[config.mk]
export PLATFORM = asap7
export DESIGN_NAME = gru_sequencer
export DESIGN_NICKNAME = d
export VERILOG_FILES = /design/src/rtl/gru_sequencer.sv
export SDC_FILE = /design/constraint.sdc
export NUM_CORES = 1
export LEC_CHECK = 0
export BUFFER_PORTS_ARGS = -buffer_cell BUFx2_ASAP7_75t_R
export CAP_MARGIN = 15
export CORE_MARGIN = 1
export CORE_UTILIZATION = 57
export CORNER = TC
export DETAILED_ROUTE_END_ITERATION = 10
export PLACE_DENSITY_LB_ADDON = 0.2
export RECOVER_POWER = 25
export SYNTH_ARGS = -nofsm -noshare
export SYNTH_HDL_FRONTEND = slang
export SYNTH_SLANG_ARGS = --single-unit
[constraint.sdc]
# times in ps, capacitances in fF
create_clock -name clk -period 560 [get_ports clk]
set_input_delay 28 -clock clk [delete_from_list [all_inputs] [get_ports clk]]
set_output_delay 28 -clock clk [all_outputs]
set_load 1 [all_outputs]
[src/rtl/gru_sequencer.sv]
// gru_sequencer: control FSM that walks one shared MAC/accumulator datapath
// through a full GRU layer update. Gates are processed g-major (z, r, h) and
// unit-minor; each unit is bias load, M input MACs, N recurrent MACs, one write.
module gru_sequencer #(
  parameter int M      = 24,
  parameter int N      = 24,
  parameter int ADDR_W = 16
) (
  input  logic              clk,
  input  logic              rst_n,
  input  logic              start,
  input  logic              stall,
  output logic              busy,
  output logic              done,
  output logic [1:0]        gate,
  output logic [7:0]        unit_idx,
  output logic [7:0]        vec_idx,
  output logic [9:0]        bias_addr,
  output logic [ADDR_W-1:0] w_addr,
  output logic              w_sel,
  output logic              acc_load,
  output logic              acc_en,
  output logic              use_reset,
  output logic              gate_we
);

  typedef enum logic [2:0] {
    IDLE = 3'd0,
    BIAS = 3'd1,
    INP  = 3'd2,
    REC  = 3'd3,
    WR   = 3'd4,
    DONE = 3'd5
  } state_t;

  localparam logic [7:0]        M_LAST      = 8'(M - 1);
  localparam logic [7:0]        N_LAST      = 8'(N - 1);
  localparam logic [1:0]        G_LAST      = 2'd2;
  localparam logic [ADDR_W-1:0] ROW_STRIDE  = ADDR_W'(3 * N);
  localparam logic [ADDR_W-1:0] GATE_STRIDE = ADDR_W'(N);
  localparam logic [9:0]        BIAS_STRIDE = 10'(N);

  state_t state_q, state_d;
  logic [1:0] g_q, g_d;
  logic [7:0] j_q, j_d;
  logic [7:0] c_q, c_d;

  logic              active;
  logic [ADDR_W-1:0] mac_addr;
  logic [9:0]        bias_sum;

  // Sequencing registers; reset dominates start and stall
  always_ff @(posedge clk) begin
    if (!rst_n) begin
      state_q <= IDLE;
      g_q     <= 2'd0;
      j_q     <= 8'd0;
      c_q     <= 8'd0;
    end else begin
      state_q <= state_d;
      g_q     <= g_d;
      j_q     <= j_d;
      c_q     <= c_d;
    end
  end

  // Next-state and counter advance; a stall freezes every layer state
  always_comb begin
    state_d = state_q;
    g_d     = g_q;
    j_d     = j_q;
    c_d     = c_q;
    case (state_q)
      IDLE: begin
        if (start) begin
          state_d = BIAS;
          g_d     = 2'd0;
          j_d     = 8'd0;
          c_d     = 8'd0;
        end
      end
      BIAS: begin
        if (!stall) begin
          state_d = INP;
          c_d     = 8'd0;
        end
      end
      INP: begin
        if (!stall) begin
          if (c_q == M_LAST) begin
            state_d = REC;
            c_d     = 8'd0;
          end else begin
            c_d = c_q + 8'd1;
          end
        end
      end
      REC: begin
        if (!stall) begin
          if (c_q == N_LAST) begin
            state_d = WR;
            c_d     = 8'd0;
          end else begin
            c_d = c_q + 8'd1;
          end
        end
      end
      WR: begin
        if (!stall) begin
          if (j_q != N_LAST) begin
            state_d = BIAS;
            j_d     = j_q + 8'd1;
          end else if (g_q != G_LAST) begin
            state_d = BIAS;
            g_d     = g_q + 2'd1;
            j_d     = 8'd0;
          end else begin
            state_d = DONE;
          end
        end
      end
      DONE: begin
        state_d = IDLE;
        g_d     = 2'd0;
        j_d     = 8'd0;
        c_d     = 8'd0;
      end
      default: begin
        state_d = IDLE;
        g_d     = 2'd0;
        j_d     = 8'd0;
        c_d     = 8'd0;
      end
    endcase
  end

  // Address arithmetic from registered counters only, so stalls hold it steady
  always_comb begin
    active   = (state_q == BIAS) || (state_q == INP) ||
               (state_q == REC)  || (state_q == WR);
    mac_addr = ADDR_W'(c_q) * ROW_STRIDE + ADDR_W'(g_q) * GATE_STRIDE + ADDR_W'(j_q);
    bias_sum = 10'(g_q) * BIAS_STRIDE + 10'(j_q);
  end

  // Output decode; strobes are the only outputs that see stall combinationally
  always_comb begin
    busy      = active;
    done      = 1'b0;
    gate      = active ? g_q : 2'd0;
    unit_idx  = active ? j_q : 8'd0;
    bias_addr = active ? bias_sum : 10'd0;
    vec_idx   = 8'd0;
    w_addr    = '0;
    w_sel     = 1'b0;
    acc_load  = 1'b0;
    acc_en    = 1'b0;
    use_reset = 1'b0;
    gate_we   = 1'b0;
    case (state_q)
      BIAS: acc_load = !stall;
      INP: begin
        acc_en  = !stall;
        vec_idx = c_q;
        w_addr  = mac_addr;
      end
      REC: begin
        acc_en    = !stall;
        vec_idx   = c_q;
        w_addr    = mac_addr;
        w_sel     = 1'b1;
        use_reset = (g_q == G_LAST);
      end
      WR:   gate_we = !stall;
      DONE: done = 1'b1;
      default: ;
    endcase
  end

endmodule

# Yosys cells after proc, flatten, opt, wreduce, memory -nomap -nowiden
# Cells that the tools add are included.
# Widths: inputs -> output; s select.
op_classes:
  addsub: 6
  n_mul: 3
  n_div: 0
  magnitude_cmp: 0
  eq_ne: 20
  shift: 0
  muxes: 35
  bitwise_logic: 2
  reduce_logical: 11
op_table:
  columns: ["op", "n"]
  rows:
  - ["$mux 8", 9]
  - ["$pmux 8 s4", 1]
  - ["$mux 3", 9]
  - ["$pmux 8 s3", 1]
  - ["$ne 2x2->1 const B", 11]
  - ["$add 15x7->16", 1]
  - ["$add 16x8->16", 1]
  - ["$add 8x1->8 const B", 2]
  - ["$mux 16", 1]
  - ["$pmux 3 s5", 1]
  - ["$mul 8x4->12 const B", 1]
  - ["$mux 2", 5]
  - ["$add 7x8->9", 1]
  - ["$mux 9", 1]
  - ["$eq 8x5->1 const B", 1]
  - ["$mul 2x2->4 const B", 2]
  - ["$ne 8x5->1 const B", 1]
  - ["$reduce_and 4->1", 2]
  - ["$reduce_and 7->1", 1]
  - ["$eq 3x2->1 const B", 2]
  - ["$eq 3x3->1 const B", 2]
  - ["$mux 1", 6]
  - ["$pmux 2 s3", 1]
  - ["$reduce_and 5->1", 1]
  - ["10 further kinds", 13]
totals:
  regBits: 21
  latchBits: 0
  mem_bits_rw: 0
  mem_bits_ro: 0
  inputBits: 4
  elab_cells: 81
  mem_count: 0

# Depth between registers and ports, before layout
depth:
  ltp_word: 5
  ltp_mapped: 11
  depth_no_buf: 11

# Worst setup path before layout
# Ideal clock, no wire load.
synth_path:
  path_type: "flip-flop to output port"
  startpoint: "reg c_q[3]"
  endpoint: "out w_addr[10]"
  arrival_ps: 462.5
  path_slack_ps: 69.5
  stages_incl_launch_ff: 11
  path_buffers: 1
  cell_sequence: "DFFHQNx1 > BUFx2 > XNOR2x2 > FAx1 > INVx1 > AOI211x1 > OR2x2 > AO33x2 > OR2x2 > XOR2x2 > AND2x2"
synth_via:
  elab_chain_cells: 4
synth_lines:
  columns: ["item", "line", "text"]
  rows:
  - ["from (decl)", "46", "logic [7:0] c_q, c_d;"]
  - ["from (signal assigned)", "58", "c_q <= 8'd0;"]
  - ["from (signal assigned)", "63", "c_q <= c_d;"]
  - ["$mul 8x4->12", "141", "mac_addr = ADDR_W'(c_q) * ROW_STRIDE + ADDR_W'(g_q) * GATE_STRIDE + ADDR_W'(j_q);"]
  - ["$add 15x7->16", "141", null]
  - ["$add 16x8->16", "141", null]
  - ["$mux 16", "159", "case (state_q)"]
  - ["to (decl)", "19", "output logic [ADDR_W-1:0] w_addr,"]
# Every way passes these cells.

# Final worst setup path
layout_path:
  startpoint: "reg g_q[1]"
  endpoint: "out w_addr[10]"
layout_via:
  elab_chain_cells: 4
layout_lines:
  columns: ["item", "line", "text"]
  rows:
  - ["from (decl)", "44", "logic [1:0] g_q, g_d;"]
  - ["from (signal assigned)", "61", "g_q <= g_d;"]
  - ["$mul 2x2->4", "141", null]
  - ["$add 15x7->16", "141", null]
  - ["$add 16x8->16", "141", null]
  - ["$mux 16", "159", null]
# Every way passes these cells.

==> qor.json <==
{
  "clocking": {
    "ctsHtreeMaxLevel": 1,
    "cts_sinks": 21,
    "clk-insertion-delay-late_ps": 50,
    "cts_inserted_buffers": 3,
    "clkSlewWorstSetupHoldPaths_ps": 41,
    "resized_cells_post_cts": 0,
    "clock_tree_from_tritoncts": "built",
    "cts_root_buffer": "BUFx2",
    "cts.path.max_buffers": 2
  },
  "yosys": {
    "synthesis.area_um2": 37.1,
    "netlist_instances": 323,
    "yosysTopAreaCell": "DFFHQNx1",
    "synth_top_flop_cell": "DFFHQNx1",
    "ys_ff_latch": 21,
    "ys_types": 40,
    "synth.yosys.seq_area_share": 0.165,
    "synthesis.yosys.warnings": 1,
    "syn_area_per_cell_um2": 0.115,
    "synthArstFlopShare": 0,
    "synth_top_cells_by_area": "DFFHQNx1 (16%), NOR2x1 (7.8%), AND3x1 (6.4%)",
    "synth_top_cell_area_share": 0.165
  },
  "worst_setup_path": {
    "startpoint_type_of_the_worst_setup_path": "flip-flop",
    "startpoint_to_endpoint_class_of_the_critical_path": "flip-flop to output port",
    "timing.critical_path.max_delay_family": "compound AO/OA/AOI/OAI gates",
    "cp_buf_inv_count": 2,
    "critical_path.max_fanout": 4,
    "crit_chain": "BUFx3 > XOR2x2 > FAx1 > OA31x2 > AOI211x1 > OR2x2 > AO33x2 > OR2x2 > XOR2x2 > AND2x2 > BUFx2",
    "regToRegStartpoint": "state_q[2]",
    "cp_data_required_time_ps": 532,
    "reg2reg_depth": 8,
    "reg2reg_to": "j_q[7]",
    "critPathMaxStageDelay_ps": 88,
    "reg2reg_slack_ps": 158,
    "cpMaxStageDelayCell": "FAx1",
    "critical_path.endpoint_type": "output port",
    "arrival_ps": 517
  },
  "final_layout": {
    "antenna_cells": 0,
    "final_cell_count_no_fill": 423,
    "fin_util": 0.668,
    "fillerInstances": 392,
    "layout_commonest_cell": "BUFx2",
    "area_grow_syn2layout_pct": 12.6,
    "design.final.nets": 380,
    "layout_common_cells": "BUFx2 (56), INVx1 (35), NOR2x1 (33)",
    "drive_above_1_share": 0.422
  },
  "floorplan": {
    "area_enclosed_by_the_die_boundary_um2": 101,
    "starting_density": 0.593,
    "chipHeight_um": 10.1,
    "floorplan.core_area_um2": 62.6,
    "die_width_um": 10.1,
    "io-pin-count": 55,
    "placement_rows": 29
  },
  "timing": {
    "minimum_setup_slack_in_the_final_design_ps": 15.0,
    "period_minus_slack_ps": 545,
    "maxSlewHeadroom": 0.586,
    "timing_max_transition_violations_final": 0,
    "hold_viol_final": 0,
    "max_clock_freq_mhz": 1830,
    "setup_viol": 0,
    "final_worst_clock_skew_ps": 6.54,
    "worstMarginPinSlew_ps": 132,
    "final_min_period_over_clock_period": 0.973,
    "worst_hold_slack_ps": 5.45
  },
  "grt": {
    "grt_max_degree": 23,
    "grt_first_pass_wirelength_mm": 1.12,
    "gr-total-overflow": 0,
    "vias_in_the_first_global_route": 2544,
    "overall_fraction_of_global_route_tracks_in_use": 0.0836
  },
  "drt": {
    "drc": 0,
    "wire_length_after_detailed_routing_um": 680,
    "route.top_layer_used": "M5",
    "wl_m2_um": 263,
    "postRouteAntennaNets": 0,
    "wl_per_cell_um": 1.61,
    "detail_route.vias_per_cell": 6.80,
    "num_vias": 2878,
    "routed-wl-m4_um": 74,
    "drt_first_iter_violations": 76,
    "route.m3.wl_um": 321,
    "detail_route.first_pass.iterations": 3
  },
  "pwr": {
    "p_int_w": 0.0000840,
    "netSwitchingPower_w": 0.0000520,
    "p_per_area_nw_per_um2": 3250,
    "static-leakage-power_nw": 43.2,
    "irDropWorstVdd_mv": 1.32,
    "combinationalPowerShare": 0.410,
    "power.share.switching": 0.382,
    "clock_power_share": 0.203,
    "power_frac_seq": 0.387,
    "report.power.total_w": 0.000136
  },
  "placement": {
    "portBuffers": 52,
    "place_ws_ps": 56.6,
    "dp_hpwl_um": 547,
    "gp_congestion": 0.549,
    "placed_instances": 413
  },
  "run": {
    "cap_viol_max_count": 0
  },
  "hold_path": {
    "hold_path_end": "state_q[1]",
    "hold_path_class": "input pin to flip-flop",
    "worstHoldStart": "rst_n",
    "hold_path_depth": 2
  },
  "run_status": {
    "outcome": "complete, no violations"
  }
}
cell usage after synthesis, types with 2 or more instances:
cell type and number:
INVx1 35, NOR2x1 33, AND3x1 27, DFFHQNx1 21, BUFx2 20, OA21x2 19
AND2x2 17, OR3x1 16, XNOR2x2 14, OAI21x1 12, AO21x1 11, FAx1 10
XOR2x2 9, NAND2x1 8, OA211x2 7, OR2x2 7, AOI21x1 5, OR5x1 5
BUFx3 4, NOR3x1 4, OR4x1 4, AND4x1 3, AOI211x1 3, BUFx6f 3
MAJx2 3, XNOR2x1 3, AND2x4 2, AND5x1 2, AO211x2 2, NAND3x1 2
OA31x2 2, OAI22x1 2
what timing repair did:
item                       in CTS  in global routing
setup endpoints to repair       1                  5
hold buffers                    0                  0
setup buffers                   1                  5
cloned                          0                  0
pin swaps                       1                  1
final cells by class:
| class | instances | area [µm²] | share of cell area |
|---|---|---|---|
| clock buffers | 4 | 0.423 | 0.0101 |
| well taps | 58 | 1.69 | 0.0404 |
| inverters | 36 | 1.59 | 0.0380 |
| flip-flops and latches | 21 | 6.12 | 0.146 |
| tie cells | 2 | 0.0875 | 0.00209 |
| repair buffers | 65 | 4.91 | 0.118 |
| multi-input cells | 237 | 27.0 | 0.645 |
through the flow:
step	TNS, ps	instance area [µm²]
global placement	0	40.9
global route	-1.10	41.8
floorplan	0	37.2
detailed placement	0	40.9
finish	0	41.8
CTS	0	41.4
flip-flops by register name (all words and copies together), names as in the netlist:
name and cells:
g_q 2, c_q 8, state_q 3, j_q 8
power groups by stage:
stage	Sequential, W	Combinational [W]	Clock [W]
after floorplan	0.0000511	0.0000556	0
after global placement	0.0000547	0.0000547	0
after detailed placement	0.0000548	0.0000551	0
after CTS	0.0000527	0.0000559	0.0000275
after global routing	0.0000531	0.0000584	0.0000291
final	0.0000527	0.0000558	0.0000276
worst max-delay path by stage:
stage | from | end | slack (ps) | depth (start not counted)
after global placement | g_q[0] | w_addr[10] | 63 | 10
final | g_q[1] | w_addr[10] | 15 | 11
after global routing | g_q[1] | w_addr[10] | -1 | 11
after detailed placement | g_q[0] | w_addr[10] | 57 | 10
after floorplan | c_q[3] | w_addr[10] | 69 | 10
after CTS | g_q[1] | w_addr[10] | 7 | 12
per-layer routing:
metal	global-route usage	up-vias
M3	0.160	164
M6	0	0
M1	-	1142
M4	0.0292	31
M2	0.195	1541
M7	0	-
M5	0.0220	0
worst reg2reg max path: stages (launching register included):
cell and delay [ps]:
DFFHQNx1 57, BUFx2 50, INVx1 44, OR3x1 46, AO22x1 42, OR5x1 67, OR4x1 51, XNOR2x1 17
AND2x4 21
kinds of logic (layout without fill, tap and decap cells):
logic type / Yosys count / after routing / synth area share
and+or+nand+nor: 131 / 131 / 0.333
AOI/OAI and AO/OA: 67 / 67 / 0.215
buffers and inverters: 64 / 105 / 0.106
xor gates and xnor gates: 26 / 26 / 0.114
DFF: 21 / 21 / 0.165
adders and majority gates: 13 / 13 / 0.0656
other: 1 / 2 / 0.00118
(Power assumes the default switching activity.)
